<file path="src/rtl/uart_tx_sched_pkg.sv">
// Shared constants, state encoding and frame-byte helper for uart_tx_scheduler.
// Frame layout: "HH:MM:SS.CC" CR LF, byte index 0..12.
package uart_tx_sched_pkg;

  localparam logic [7:0] ZERO  = 8'h30;
  localparam logic [7:0] COLON = 8'h3A;
  localparam logic [7:0] DOT   = 8'h2E;
  localparam logic [7:0] CR    = 8'h0D;
  localparam logic [7:0] LF    = 8'h0A;

  localparam int FRAME_LEN = 13;

  typedef enum logic [1:0] {
    IDLE,
    ISSUE,
    WAIT_ACK,
    WAIT_DONE
  } state_t;

  function automatic logic [7:0] frame_byte(
    input logic [3:0]  idx,
    input logic [15:0] h,
    input logic [15:0] m,
    input logic [15:0] s,
    input logic [15:0] c
  );
    logic [7:0] b;
    case (idx)
      4'd0:    b = h[15:8];
      4'd1:    b = h[7:0];
      4'd2:    b = COLON;
      4'd3:    b = m[15:8];
      4'd4:    b = m[7:0];
      4'd5:    b = COLON;
      4'd6:    b = s[15:8];
      4'd7:    b = s[7:0];
      4'd8:    b = DOT;
      4'd9:    b = c[15:8];
      4'd10:   b = c[7:0];
      4'd11:   b = CR;
      default: b = LF;
    endcase
    return b;
  endfunction

endpackage

</file>
<file path="src/rtl/bin2ascii2.sv">
// Binary 0..127 to two ASCII decimal digits; values above 99 print as "99".
// Ports: i_val (7b value), o_tens / o_units (ASCII digits).
module bin2ascii2
  import uart_tx_sched_pkg::*;
(
  input  logic [6:0] i_val,
  output logic [7:0] o_tens,
  output logic [7:0] o_units
);

  logic [6:0] w_v;

  always_comb begin
    w_v     = (i_val > 7'd99) ? 7'd99 : i_val;
    o_tens  = ZERO + 8'(w_v / 7'd10);
    o_units = ZERO + 8'(w_v % 7'd10);
  end

endmodule

</file>
<file path="src/rtl/uart_tx_scheduler.sv">
// Shares one UART TX between echo bytes (FIFO) and atomic 13-byte time reports.
// Ports: clk/reset (async, high); i_echo_valid/i_echo_data echo input;
//   i_send_trig report request; i_hour/i_min/i_sec/i_csec watch time;
//   i_tx_busy from TX core; o_tx_start/o_tx_data to TX core;
//   o_report_busy frame in progress; o_echo_drop echo overflow pulse.
// Build option: define UART_TX_SCHED_ECHO_EN to enable the echo FIFO path.
module uart_tx_scheduler
  import uart_tx_sched_pkg::*;
#(
  parameter int ECHO_DEPTH  = 4,
  parameter int ACK_TIMEOUT = 15
) (
  input  logic       clk,
  input  logic       reset,
  input  logic       i_echo_valid,
  input  logic [7:0] i_echo_data,
  input  logic       i_send_trig,
  input  logic [4:0] i_hour,
  input  logic [5:0] i_min,
  input  logic [5:0] i_sec,
  input  logic [6:0] i_csec,
  input  logic       i_tx_busy,
  output logic       o_tx_start,
  output logic [7:0] o_tx_data,
  output logic       o_report_busy,
  output logic       o_echo_drop
);

  localparam int AW = $clog2(ECHO_DEPTH);
  localparam int CW = $clog2(ACK_TIMEOUT + 1);

  state_t r_state, w_state_nxt;

  logic          r_pend;
  logic          r_report_busy;
  logic          r_is_rep;
  logic [3:0]    r_idx;
  logic [7:0]    r_tx_data;
  logic [CW-1:0] r_ack_cnt;
  logic [4:0]    r_hour;
  logic [5:0]    r_min;
  logic [5:0]    r_sec;
  logic [6:0]    r_csec;

  logic       w_sel_rep;
  logic       w_sel_echo;
  logic       w_advance;
  logic       w_done;
  logic       w_empty;
  logic [7:0] w_echo_head;

  // In IDLE the first byte must come from the live time, since the
  // snapshot registers load on the same edge; afterwards use the snapshot.
  logic       w_is_idle;
  logic [6:0] w_h, w_m, w_s, w_c;
  logic [7:0] w_h1, w_h0, w_m1, w_m0;
  logic [7:0] w_s1, w_s0, w_c1, w_c0;
  logic [3:0] w_bidx;
  logic [7:0] w_fbyte;

  always_comb begin
    w_is_idle = (r_state == IDLE);
    w_h = w_is_idle ? {2'b0, i_hour} : {2'b0, r_hour};
    w_m = w_is_idle ? {1'b0, i_min}  : {1'b0, r_min};
    w_s = w_is_idle ? {1'b0, i_sec}  : {1'b0, r_sec};
    w_c = w_is_idle ? i_csec         : r_csec;
    w_bidx  = w_is_idle ? 4'd0 : r_idx + 4'd1;
    w_fbyte = frame_byte(w_bidx, {w_h1, w_h0},
                         {w_m1, w_m0}, {w_s1, w_s0},
                         {w_c1, w_c0});
  end

  bin2ascii2 u_hour (.i_val(w_h), .o_tens(w_h1), .o_units(w_h0));
  bin2ascii2 u_min  (.i_val(w_m), .o_tens(w_m1), .o_units(w_m0));
  bin2ascii2 u_sec  (.i_val(w_s), .o_tens(w_s1), .o_units(w_s0));
  bin2ascii2 u_csec (.i_val(w_c), .o_tens(w_c1), .o_units(w_c0));

  always_comb begin
    w_state_nxt = r_state;
    o_tx_start  = 1'b0;
    w_sel_rep   = 1'b0;
    w_sel_echo  = 1'b0;
    w_advance   = 1'b0;
    w_done      = 1'b0;
    unique case (r_state)
      IDLE: begin
        if (r_pend) begin
          w_sel_rep   = 1'b1;
          w_state_nxt = ISSUE;
        end else if (!w_empty) begin
          w_sel_echo  = 1'b1;
          w_state_nxt = ISSUE;
        end
      end
      ISSUE: begin
        if (!i_tx_busy) begin
          o_tx_start  = 1'b1;
          w_state_nxt = WAIT_ACK;
        end
      end
      WAIT_ACK: begin
        if (i_tx_busy)
          w_state_nxt = WAIT_DONE;
        else if (r_ack_cnt == CW'(ACK_TIMEOUT - 1))
          w_state_nxt = ISSUE;
      end
      WAIT_DONE: begin
        if (!i_tx_busy) begin
          if (!r_is_rep || r_idx == 4'(FRAME_LEN - 1)) begin
            w_done      = 1'b1;
            w_state_nxt = IDLE;
          end else begin
            w_advance   = 1'b1;
            w_state_nxt = ISSUE;
          end
        end
      end
      default: w_state_nxt = IDLE;
    endcase
  end

  always_ff @(posedge clk or posedge reset) begin
    if (reset) begin
      r_state       <= IDLE;
      r_pend        <= 1'b0;
      r_report_busy <= 1'b0;
      r_is_rep      <= 1'b0;
      r_idx         <= 4'd0;
      r_tx_data     <= 8'd0;
      r_ack_cnt     <= '0;
      r_hour        <= '0;
      r_min         <= '0;
      r_sec         <= '0;
      r_csec        <= '0;
    end else begin
      r_state <= w_state_nxt;
      if (w_sel_rep)
        r_pend <= 1'b0;
      else if (i_send_trig && !r_report_busy)
        r_pend <= 1'b1;
      if (w_sel_rep) begin
        r_hour        <= i_hour;
        r_min         <= i_min;
        r_sec         <= i_sec;
        r_csec        <= i_csec;
        r_is_rep      <= 1'b1;
        r_idx         <= 4'd0;
        r_report_busy <= 1'b1;
        r_tx_data     <= w_fbyte;
      end else if (w_sel_echo) begin
        r_is_rep  <= 1'b0;
        r_tx_data <= w_echo_head;
      end
      if (w_advance) begin
        r_idx     <= r_idx + 4'd1;
        r_tx_data <= w_fbyte;
      end
      if (w_done)
        r_report_busy <= 1'b0;
      if (r_state == WAIT_ACK && !i_tx_busy)
        r_ack_cnt <= r_ack_cnt + CW'(1);
      else
        r_ack_cnt <= '0;
    end
  end

  assign o_tx_data     = r_tx_data;
  assign o_report_busy = r_report_busy;

`ifdef UART_TX_SCHED_ECHO_EN
  logic [7:0] r_fifo [ECHO_DEPTH];
  logic [AW:0] r_wr, r_rd;
  logic        r_drop;
  logic        w_full, w_push;

  // A pop in the same cycle frees a slot, so a write to a full FIFO
  // still lands when the scheduler is taking the head.
  always_comb begin
    w_empty     = (r_wr == r_rd);
    w_full      = (r_wr[AW] != r_rd[AW]) &&
                  (r_wr[AW-1:0] == r_rd[AW-1:0]);
    w_push      = i_echo_valid && (!w_full || w_sel_echo);
    w_echo_head = r_fifo[r_rd[AW-1:0]];
  end

  always_ff @(posedge clk) begin
    if (w_push)
      r_fifo[r_wr[AW-1:0]] <= i_echo_data;
  end

  always_ff @(posedge clk or posedge reset) begin
    if (reset) begin
      r_wr   <= '0;
      r_rd   <= '0;
      r_drop <= 1'b0;
    end else begin
      if (w_push)
        r_wr <= r_wr + (AW+1)'(1);
      if (w_sel_echo)
        r_rd <= r_rd + (AW+1)'(1);
      r_drop <= i_echo_valid && !w_push;
    end
  end

  assign o_echo_drop = r_drop;
`else
  logic w_unused_echo;
  assign w_unused_echo = ^{i_echo_valid, i_echo_data};
  assign w_empty       = 1'b1;
  assign w_echo_head   = 8'd0;
  assign o_echo_drop   = 1'b0;
`endif

endmodule

</file>
<file path="config.mk">
export PLATFORM = asap7
export DESIGN_NAME = uart_tx_scheduler
export DESIGN_NICKNAME = d
export VERILOG_FILES = /design/src/rtl/uart_tx_sched_pkg.sv /design/src/rtl/bin2ascii2.sv /design/src/rtl/uart_tx_scheduler.sv
export SDC_FILE = /design/constraint.sdc
export NUM_CORES = 1
export LEC_CHECK = 0
export BUFFER_PORTS_ARGS = -buffer_cell BUFx2_ASAP7_75t_R
export CAP_MARGIN = 10
export CORE_MARGIN = 0.5
export CORE_UTILIZATION = 64
export CORNER = BC
export DETAILED_ROUTE_END_ITERATION = 12
export MAX_ROUTING_LAYER = M5
export PLACE_DENSITY = 0.95
export SLEW_MARGIN = 20
export SYNTH_ARGS = -nofsm -noshare
export SYNTH_HDL_FRONTEND = slang
export SYNTH_HIERARCHICAL = 1
export SYNTH_MINIMUM_KEEP_SIZE = 0
export SYNTH_SLANG_ARGS = --single-unit
</file>
<file path="constraint.sdc">
# times in ps, capacitances in fF
create_clock -name clk -period 848 [get_ports clk]
set_input_delay 84.8 -clock clk [delete_from_list [all_inputs] [get_ports clk]]
set_output_delay 84.8 -clock clk [all_outputs]
set_load 1 [all_outputs]
</file>
==> metrics.txt, run 1 <==
outcome=completed; Final Wtd Congestion=0.676; gr usage total=0.158; dpl cells=792; setup TNS=0 ps; YS warnings=36; die height=12.0 um; Core Rows=40; ANT nets after route=0; Net Switching=479 uW; Hold Path Class=reg2reg; class of the most critical setup path=reg2reg; post-synth top area cell=DFFASRHQNx1; First-pass DRT Iterations=4; RSZ-0062 raised after global routing=no; M2 Routed Length=501 um; Final Power=1.04 mW; flops & latches, synth=45; Netlist cell types=42; CTS Root Cell=BUFx4; fin crit period=426 ps; Net Sw Frac=0.461; WL M3=775 um; HP Start=r_is_rep; initial core utilization=0.655; H-tree depth=2; Setup crit end kind=flip-flop; part of the Yosys area used for sequential elements=0.221; Die W=12.0 um; Clock Pin Slew Worst Setup and Hold Paths=20 ps; top cells by count, synth=OA21x2 (72), NAND2x1 (65), AO21x1 (63); critical-path cell list=NAND2x2 -> OA21x2 -> INVx1 -> AND3x1 -> AO21x1 -> AO32x1 -> AO221x1 -> AO221x1 -> OR4x1 -> OA21x2; pin slew with the least headroom to its limit=223 ps; pin count of the biggest net entering global routing=61; Req. time, crit path=888 ps; Layout Skew=3.45 ps; Post-synth ARST share=1.00; Total Wirelength=1.46 mm; most frequent cell after synthesis=OA21x2; Area Overhead vs Synth=3.04%; fmax=2.35 GHz; Clock Power Share=0.050; core footprint=118 sq um; first-pass GRT wire length=2.43 mm; post-route insts no fill=800; drt via density=7.70; worst r2r src=r_state[1]; DP Wirelength=1.07 mm; final period utilization=0.502; Post-CTS Resized=0; MaxCap Viol Count=0; TritonCTS clock tree=done; Post-Syn Instances=672; Slew Viols, Final=0; hold bufs inserted after CTS=0; R2R setup slack=422 ps; vias in the first global route=5566; Hold Path Stages=1; clock latency on the worst-skew pair=44 ps; share of cells above drive strength 1=0.304; I/O pins=48; Remaining Overflow, GRT=0; worst hold endpoint=r_is_rep; vias after detailed routing=6156; slowest CP cell=NAND2x2; delay of the slowest critical-path stage=85 ps; routed length on M4=159 um; placed cell area=78.5 sq um; maximum VDD drop=5090 uV; WL/cell=1.83 um; Final Hold Viols=0; Reg2Reg Capture Point=o_tx_data[3]; final setup vio count=0; sequential power share=0.162; CTS Buffer Depth=2; synth top area cells=DFFASRHQNx1 (22%), OA21x2 (9.5%), NAND2x1 (7.4%); Comb pwr share=0.788; Rel. slew slack=0.304; CTS Buf Count=5; most common flop cell mapped by yosys=DFFASRHQNx1; die area=143 sq um; Critical Path Fanout Max=60; drt drc=0; Nets=756; worst r2r path cells=10; Mapped Area=77.1 sq um; internal power=560 uW; clock tree sinks=45; Leak=44.5 nW; Yosys top cell area share=0.221; n_diodes=0; Cell Pwr Density=13100 nW/um^2; buffers added on ports=37; final instance area=79.5 sq um; syn_area_per_cell=0.115 sq um; 1st-iter DRT viols=170; CP Data Arrival Time=466 ps; startpoint types=flip-flop; postcts setup bufs=0
-- worst max-delay path, delay by kind of cell, from the launching register on --
| family | cells | cell delay (ps) |
|---|---|---|
| buffers and inverters | 1 | 33 |
| DFF | 1 | 64 |
| and+or+nand+nor | 3 | 132 |
| AOI/OAI and AO/OA | 6 | 156 |
-- through the flow --
| stage | worst slack [ps] | hold WS [ps] | util |
|---|---|---|---|
| 6_report | 422 | 41.3 | 0.675 |
| 5_1_grt | 416 | 43.9 | 0.675 |
| 4_1_cts | 434 | 41.7 | 0.675 |
| 3_5_place_dp | 441 | 41.1 | 0.666 |
| 3_3_place_gp | 447 | 39.5 | 0.666 |
| 2_1_floorplan | 514 | 37.9 | - |
-- area by class of cell --
type,count,area (sq um)
Clock buffer,7,0.860
Clock inverter,1,0.102
Fill cell,588,38.3
Inverter,42,2.06
Multi-Input combinational cell,491,50.1
Sequential cell,45,17.1
Tap cell,80,2.33
Tie cell,96,4.20
Timing Repair Buffer,38,2.78
-- per-layer routing --
layer,share of wire,global-route usage
M3,0.53,0.262
M7,0,-
M5,0.018,0.0208
M2,0.34,0.286
M4,0.11,0.0190
M6,0,-
-- power groups by stage --
stage	Clock, mW	Sequential (mW)	Combinational, mW
floorplan	0	0.158	0.819
global placement	0	0.168	0.791
detailed placement	0	0.170	0.806
CTS	0.0533	0.168	0.808
global route	0.0551	0.170	0.847
finish	0.0522	0.168	0.819
-- how the worst max path moves through the flow --
stage,from,endpoint
CTS,r_state[1],o_tx_data[3]
detailed placement,r_state[1],o_tx_data[3]
finish,r_state[1],o_tx_data[3]
global placement,r_state[1],o_tx_data[1]
global route,r_state[1],o_tx_data[3]
floorplan,r_state[1],o_tx_data[2]
-- cell families after synthesis --
logic type                 synth area share
xor gates and xnor gates             0.0320
buffers and inverters                 0.124
and+or+nand+nor                       0.290
adders and majority gates           0.00681
DFF                                   0.221
AOI/OAI and AO/OA                     0.320
other                               0.00567
-- state kept, by name, indices dropped and copies added (netlist names) --
| register | count |
|---|---|
| o_report_busy | 1 |
| o_tx_data | 8 |
| r_ack_cnt | 4 |
| r_csec | 7 |
| r_hour | 5 |
| r_idx | 4 |
| r_is_rep | 1 |
| r_min | 6 |
| r_pend | 1 |
| r_sec | 6 |
| r_state | 2 |
-- cell usage in the layout (no fill, tap or decap), drive strengths merged --
| cell type | count |
|---|---|
| AND2 | 32 |
| AND3 | 35 |
| AND4 | 12 |
| AND5 | 1 |
| AO21 | 63 |
| AO22 | 13 |
| AO221 | 11 |
| AO222 | 6 |
| AO32 | 24 |
| AOI21 | 7 |
| AOI22 | 6 |
| BUF | 45 |
| DFFASRHQN | 45 |
| INV | 43 |
| MAJ | 4 |
| NAND2 | 66 |
| NOR2 | 29 |
| NOR3 | 1 |
| OA21 | 72 |
| OA211 | 16 |
| OA31 | 1 |
| OA33 | 2 |
| OAI21 | 4 |
| OAI22 | 1 |
| OR2 | 10 |
| OR3 | 47 |
| OR4 | 13 |
| TIEHI | 61 |
| TIELO | 35 |
| XNOR2 | 7 |
| XOR2 | 8 |
Power figures use the tool's default switching activity.
==> inputs of run 2 (changes only) <==
--- a/config.mk
+++ b/config.mk
@@ -5,10 +5,11 @@
 export SDC_FILE = /design/constraint.sdc
 export NUM_CORES = 1
 export LEC_CHECK = 0
+export ABC_AREA = 1
 export BUFFER_PORTS_ARGS = -buffer_cell BUFx2_ASAP7_75t_R
 export CAP_MARGIN = 10
 export CORE_MARGIN = 0.5
-export CORE_UTILIZATION = 64
+export CORE_UTILIZATION = 62
 export CORNER = BC
 export DETAILED_ROUTE_END_ITERATION = 12
 export MAX_ROUTING_LAYER = M5
==> constraint.sdc (replaced) <==
# times in ps, capacitances in fF
create_clock -name clk -period 440 [get_ports clk]
set_input_delay 44 -clock clk [delete_from_list [all_inputs] [get_ports clk]]
set_output_delay 44 -clock clk [all_outputs]
set_load 1 [all_outputs]
==> run 2 against run 1 <==
  * Clock skew is 0.53 ps lower
  * Cell area increased by 4.5%
  * Largest cell class unchanged
  * Area after synthesis is 3.4% higher
  * Flip-flop and latch count unchanged
  * Register-to-register slack got worse by 390 ps
  * Global-route usage is 1.6 points lower
  * Die area is 6.2% higher
  * Via count decreased by 12%
  * Cell count is 4.0% higher
  * Sequential share of layout area shrank 0.92 points
  * Maximum frequency rose by 4.1%
  * Worst hold slack got worse by 30 ps
==> metrics.txt, run 2 <==
Worst Setup EP=o_tx_data[3] (unchanged); first-pass GRT wire length=2.19 mm (was 2.43 mm); gr usage total=0.141 (was 0.158); routed length on M4=90 um (was 159 um); DP Wirelength=1.07 mm (about the same); Critical Path Fanout Max=31 (was 60); vias in the first global route=5134 (was 5566); routing usage on M4=0.0228 (was 0.0190); ANT nets after route=0 (unchanged); pre-CTS setup slack=40.9 ps (was 441 ps); Remaining Overflow, GRT=0 (unchanged); Rel. slew slack=0.407 (was 0.304); 1st-iter DRT viols=148 (was 170); part of the Yosys area used for sequential elements=0.214 (was 0.221); WL/cell=1.55 um (was 1.83 um); vias after detailed routing=5387 (was 6156); buffers added on ports=37 (unchanged); Req. time, crit path=472 ps (was 888 ps); worst setup path start=r_state[0] (was r_state[1]); TritonCTS clock tree=done (unchanged); Core Rows=41 (was 40); pin count of the biggest net entering global routing=50 (was 61); CP Data Arrival Time=441 ps (was 466 ps); most common flop cell mapped by yosys=DFFASRHQNx1 (unchanged); fmax=2.44 GHz (was 2.35 GHz); outcome=completed (unchanged); hold slack=11.4 ps (was 41.3 ps); Die W=12.3 um (was 12.0 um); synth top area cells=DFFASRHQNx1 (21%), NOR2x1 (13%), NAND2x1 (8.4%) (was DFFASRHQNx1 (22%), OA21x2 (9.5%), NAND2x1 (7.4%)); hold bufs inserted after CTS=0 (unchanged); Total Wirelength=1.29 mm (was 1.46 mm); First-pass DRT Iterations=3 (was 4); Final Wtd Congestion=0.621 (was 0.676); Final Hold Viols=0 (unchanged); WL M3=718 um (was 775 um); worst r2r path cells=20 (was 10); setup TNS=0 ps (unchanged); Hold Path Class=in2reg (was reg2reg); post-synth top area cell=DFFASRHQNx1 (unchanged); H-tree depth=2 (unchanged); Post-synth ARST share=1.00 (unchanged); CTS Buf Count=5 (unchanged); max reg flops=8 (unchanged); CTS Root Cell=BUFx4 (unchanged); Top Usage Layer GRT=M3 (was M2); fillers=591 (was 588); drt via density=6.47 (was 7.70); final setup vio count=0 (unchanged); clock latency on the worst-skew pair=44 ps (about the same); Netlist cell types=39 (was 42); core footprint=125 sq um (was 118 sq um); share of cells above drive strength 1=0.173 (was 0.304); n_diodes=0 (unchanged); commonest non-fill, non-tap cells in the layout=NOR2x1 (120), NAND2x1 (77), INVx1 (74) (was OA21x2 (72), NAND2x1 (65), AO21x1 (63)); Slew Viols, Final=0 (unchanged); initial core utilization=0.638 (was 0.655); final worst slack=30.5 ps (was 422 ps); class of the most critical setup path=reg2reg (unchanged); Reg2Reg Capture Point=o_tx_data[3] (unchanged); Mapped Area=79.7 sq um (was 77.1 sq um); YS warnings=36 (unchanged); worst r2r src=r_state[0] (was r_state[1]); Post-CTS Resized=0 (unchanged); pin slew with the least headroom to its limit=190 ps (was 223 ps); top cells by count, synth=NOR2x1 (120), NAND2x1 (77), INVx1 (74) (was OA21x2 (72), NAND2x1 (65), AO21x1 (63)); fin crit period=409 ps (was 426 ps); die height=12.3 um (was 12.0 um); Post-Syn Instances=689 (was 672); Clock Pin Slew Worst Setup and Hold Paths=20 ps (about the same); M2 Routed Length=457 um (was 501 um); flops & latches, synth=45 (unchanged); RSZ-0062 raised after global routing=no (unchanged); Area Overhead vs Synth=4.11% (was 3.04%); startpoint types=flip-flop (unchanged); die area=152 sq um (was 143 sq um); commonest non-fill, non-tap cell in the layout=NOR2x1 (was OA21x2); R2R setup slack=31 ps (was 422 ps); clock tree sinks=45 (unchanged); most frequent cell after synthesis=NOR2x1 (was OA21x2); CTS Buffer Depth=2 (unchanged); Setup crit end kind=flip-flop (unchanged); syn_area_per_cell=0.116 sq um (was 0.115 sq um); drt drc=0 (unchanged); Nets=786 (was 756); M2 Use GR=0.231 (was 0.286); MaxCap Viol Count=0 (unchanged); final period utilization=0.931 (was 0.502); Yosys top cell area share=0.214 (was 0.221); M3 GRT Util=0.248 (was 0.262); postcts setup bufs=0 (unchanged); Layout Skew=2.92 ps (was 3.45 ps); I/O pins=48 (unchanged)
[run 2: final cells by class]
type | count | area (sq um) | area share
inverter | 99 | 5.12 | 0.0616
tap | 82 | 2.39 | 0.0288
clock buffer | 6 | 0.583 | 0.00702
clock inverter | 2 | 0.175 | 0.00211
timing repair buffer | 42 | 3.19 | 0.0385
sequential | 45 | 17.1 | 0.205
tie | 82 | 3.59 | 0.0432
multi-input combinational | 474 | 50.9 | 0.613
[run 2: worst max-delay path, cell delays in order (launching register included)]
cell and delay [ps]:
DFFASRHQNx1 60, NAND2x2 13, INVx3 29, NOR2x1 15
AO21x1 42, NAND2x2 25, NOR2x2 13, OA21x2 28
INVx3 13, NOR2x2 12, INVx2 8, AND3x1 24
INVx2 10, NOR2x1 8, AO21x1 14, NAND2x1 7
INVx1 10, AOI21x1 9, NAND2x1 13, NOR3x1 14
AOI21x1 10
[run 2: how the worst min path moves through the flow]
stage,from,end,depth (start not counted)
finish,i_min[3],r_min[3],2
global route,i_hour[2],r_hour[2],2
CTS,i_hour[2],r_hour[2],2
detailed placement,r_is_rep,r_is_rep,1
global placement,r_is_rep,r_is_rep,1
floorplan,r_is_rep,r_is_rep,1
[run 2: layer usage]
metal	share of wire	vias to the layer above
M7	0	-
M6	0	0
M5	0.018	0
M4	0.070	23
M3	0.56	243
M2	0.35	2896
M1	-	2225
[run 2: kinds of logic after synthesis]
logic type | after synthesis | share of synthesized area
other | 10 | 0.00549
flip-flops | 45 | 0.214
AO/OA/AOI/OAI | 189 | 0.270
buffers and inverters | 160 | 0.142
XOR/XNOR | 11 | 0.0223
AND/OR/NAND/NOR | 274 | 0.347
[run 2: stage by stage]
step / utilization / area (sq um) / cells
global placement: 0.658 / 82.3 / 824
finish: 0.664 / 83.0 / 832
detailed placement: 0.658 / 82.3 / 824
global route: 0.664 / 83.0 / 832
floorplan: - / 82.9 / 761
CTS: 0.664 / 83.0 / 832
Power of run 2 is not shown: default switching activity piles up to over one toggle a cycle in this logic, so the estimate is an artifact.
==> inputs of run 3 (changes only) <==
--- a/config.mk
+++ b/config.mk
@@ -7,13 +7,13 @@
 export LEC_CHECK = 0
 export ABC_AREA = 1
 export BUFFER_PORTS_ARGS = -buffer_cell BUFx2_ASAP7_75t_R
-export CAP_MARGIN = 10
 export CORE_MARGIN = 0.5
-export CORE_UTILIZATION = 62
+export CORE_UTILIZATION = 30
 export CORNER = BC
 export DETAILED_ROUTE_END_ITERATION = 12
 export MAX_ROUTING_LAYER = M5
-export PLACE_DENSITY = 0.95
+export PLACE_DENSITY = 0.59
+export RECOVER_POWER = 50
 export SLEW_MARGIN = 20
 export SYNTH_ARGS = -nofsm -noshare
 export SYNTH_HDL_FRONTEND = slang
==> run 3 against run 2 <==
  * Critical path depth shrank 4
  * Die area grew 97%
  * Clock skew shrank 0.16 ps
  * Sequential share of layout area shrank 0.32 points
  * Maximum frequency grew 5.1%
  * Largest cell class unchanged
==> metrics.txt, run 3 (synthesized netlist as in run 2, its figures left out) <==
outcome=completed (unchanged); final setup vio count=0 (unchanged); n_diodes=0 (unchanged); Reg2Reg Capture Point=o_tx_data[2] (was o_tx_data[3]); First-pass DRT Iterations=3 (unchanged); slowest CP cell=DFFASRHQNx1 (unchanged); clock tree sinks=45 (unchanged); Req. time, crit path=471 ps (was 472 ps); CTS Buffer Depth=2 (unchanged); Worst path top cell family by delay=compound AO/OA/AOI/OAI gates (was simple AND/OR/NAND/NOR gates); Hold Path Class=in2reg (unchanged); commonest non-fill, non-tap cell in the layout=NOR2x1 (unchanged); vias after detailed routing=5136 (was 5387); postcts setup bufs=0 (unchanged); MaxCap Viol Count=0 (unchanged); CP Data Arrival Time=421 ps (was 441 ps); Critical Path Fanout Max=26 (was 31); worst r2r path cells=16 (was 20); setup TNS=0 ps (unchanged); vias in the first global route=4776 (was 5134); first-pass GRT wire length=2.20 mm (was 2.19 mm); core footprint=263 sq um (was 125 sq um); Layout Skew=2.76 ps (was 2.92 ps); Total Wirelength=1.30 mm (was 1.29 mm); Top cell by count, worst path=NOR2x1; buffers added on ports=37 (unchanged); RSZ-0062 raised after global routing=no (unchanged); die height=17.3 um (was 12.3 um); fin crit period=389 ps (was 409 ps); worst r2r src=r_state[0] (unchanged); WL/cell=1.50 um (was 1.55 um); fmax=2.57 GHz (was 2.44 GHz); Reg area=17.1 sq um (unchanged); area of the multi-input gates=50.9 sq um (unchanged); delay of the slowest critical-path stage=61 ps (was 60 ps); CTS Root Cell=BUFx4 (unchanged); Nets=787 (was 786); pin count of the biggest net entering global routing=46 (was 50); worst hold endpoint=r_csec[4] (was r_min[3]); die area=299 sq um (was 152 sq um); max reg flops=8 (unchanged); Core Rows=60 (was 41); R2R setup slack=51 ps (was 31 ps); TritonCTS clock tree=done (unchanged); DP Wirelength=1.07 mm (about the same); Setup crit end kind=flip-flop (unchanged); Final Wtd Congestion=0.559 (was 0.621); 1st-iter DRT viols=46 (was 148); ANT nets after route=0 (unchanged); I/O pins=48 (unchanged); Clock Pin Slew Worst Setup and Hold Paths=21 ps (was 20 ps); H-tree depth=2 (unchanged); CP bufs+invs=3 (was 5); fillers=1317 (was 591); clock latency on the worst-skew pair=44 ps (about the same); Slew Viols, Final=0 (unchanged); Area Overhead vs Synth=5.74% (was 4.11%); Final Hold Viols=0 (unchanged); HP Start=i_csec[4] (was i_min[3]); gr usage total=0.0715 (was 0.141); critical-path cell list=NAND2x2 -> INVx3 -> BUFx6f -> NOR2x1 -> AO21x1 -> NOR2x1 -> INVx1 -> AOI211x1 -> AOI211x1 -> NOR2x1 -> XOR2x2 -> NAND2x1 -> NAND2x1 -> AO22x1 -> AOI21x1 -> AOI21x1 (was NAND2x2 -> INVx3 -> NOR2x1 -> AO21x1 -> NAND2x2 -> NOR2x2 -> OA21x2 -> INVx3 -> NOR2x2 -> INVx2 -> AND3x1 -> INVx2 -> NOR2x1 -> AO21x1 -> NAND2x1 -> INVx1 -> AOI21x1 -> NAND2x1 -> NOR3x1 -> AOI21x1); class of the most critical setup path=reg2reg (unchanged); Remaining Overflow, GRT=0 (unchanged); CTS Buf Count=5 (unchanged); Rel. slew slack=0.508 (was 0.407); drt via density=5.90 (was 6.47); initial core utilization=0.303 (was 0.638); Hold Path Stages=2 (unchanged); Post-CTS Resized=0 (unchanged); hold bufs inserted after CTS=0 (unchanged); share of cells above drive strength 1=0.173 (unchanged); final period utilization=0.885 (was 0.931); startpoint types=flip-flop (unchanged); Die W=17.3 um (was 12.3 um); drt drc=0 (unchanged); pin slew with the least headroom to its limit=157 ps (was 190 ps); commonest non-fill, non-tap cells in the layout=NOR2x1 (120), NAND2x1 (77), INVx1 (74) (unchanged)
run 3: cell count changes in the layout (fill, tap and decap cells not counted), sizes merged:
cell,previous run,this run
BUF,48,49
INV,101,100
run 3: area by class of cell:
class                      instances  share of cell area
timing repair buffer              43              0.0394
inverter                          99              0.0607
sequential                        45               0.202
clock inverter                     1            0.000865
tie                               82              0.0425
tap                              120              0.0415
clock buffer                       6             0.00882
multi-input combinational        474               0.604
run 3: worst max path at each step:
| stage | from | to | slack (ps) | cells past startpoint |
|---|---|---|---|---|
| 2_1_floorplan | r_state[0] | o_tx_data[1] | 47 | 19 |
| 3_3_place_gp | r_state[0] | o_tx_data[2] | 57 | 16 |
| 3_5_place_dp | r_state[0] | o_tx_data[3] | 55 | 20 |
| 4_1_cts | r_state[0] | o_tx_data[1] | 51 | 18 |
| 5_1_grt | r_state[0] | o_tx_data[1] | 33 | 18 |
| 6_report | r_state[0] | o_tx_data[2] | 51 | 16 |
run 3: per-layer routing:
| layer | GRT usage | wire, um | vias to the layer above |
|---|---|---|---|
| M5 | 0.00875 | 17 | 0 |
| M6 | - | 0 | 0 |
| M4 | 0.0110 | 58 | 18 |
| M7 | - | 0 | - |
| M1 | - | - | 2227 |
| M3 | 0.108 | 627 | 126 |
| M2 | 0.140 | 600 | 2765 |
run 3: worst reg2reg max path: cells and delay by family, from the launching register on:
family	cells	stage delay, ps
AOI/OAI and AO/OA	6	119
and+or+nand+nor	6	87
buffers and inverters	3	82
DFF	1	61
xor gates and xnor gates	1	28
run 3: through the flow:
| step | hold WS, ps | util | worst slack [ps] | area, sq um | std cells |
|---|---|---|---|---|---|
| after CTS | 9.28 | 0.320 | 50.9 | 84.3 | 870 |
| final | 11.6 | 0.320 | 50.6 | 84.3 | 870 |
| after detailed placement | 37.8 | 0.317 | 55.1 | 83.5 | 863 |
| after global placement | 37.5 | 0.317 | 56.8 | 83.5 | 863 |
| after floorplan | 36.0 | - | 47.1 | 82.9 | 761 |
| after global routing | 8.55 | 0.320 | 33.5 | 84.3 | 870 |
Power of run 3 is left out for the same reason.
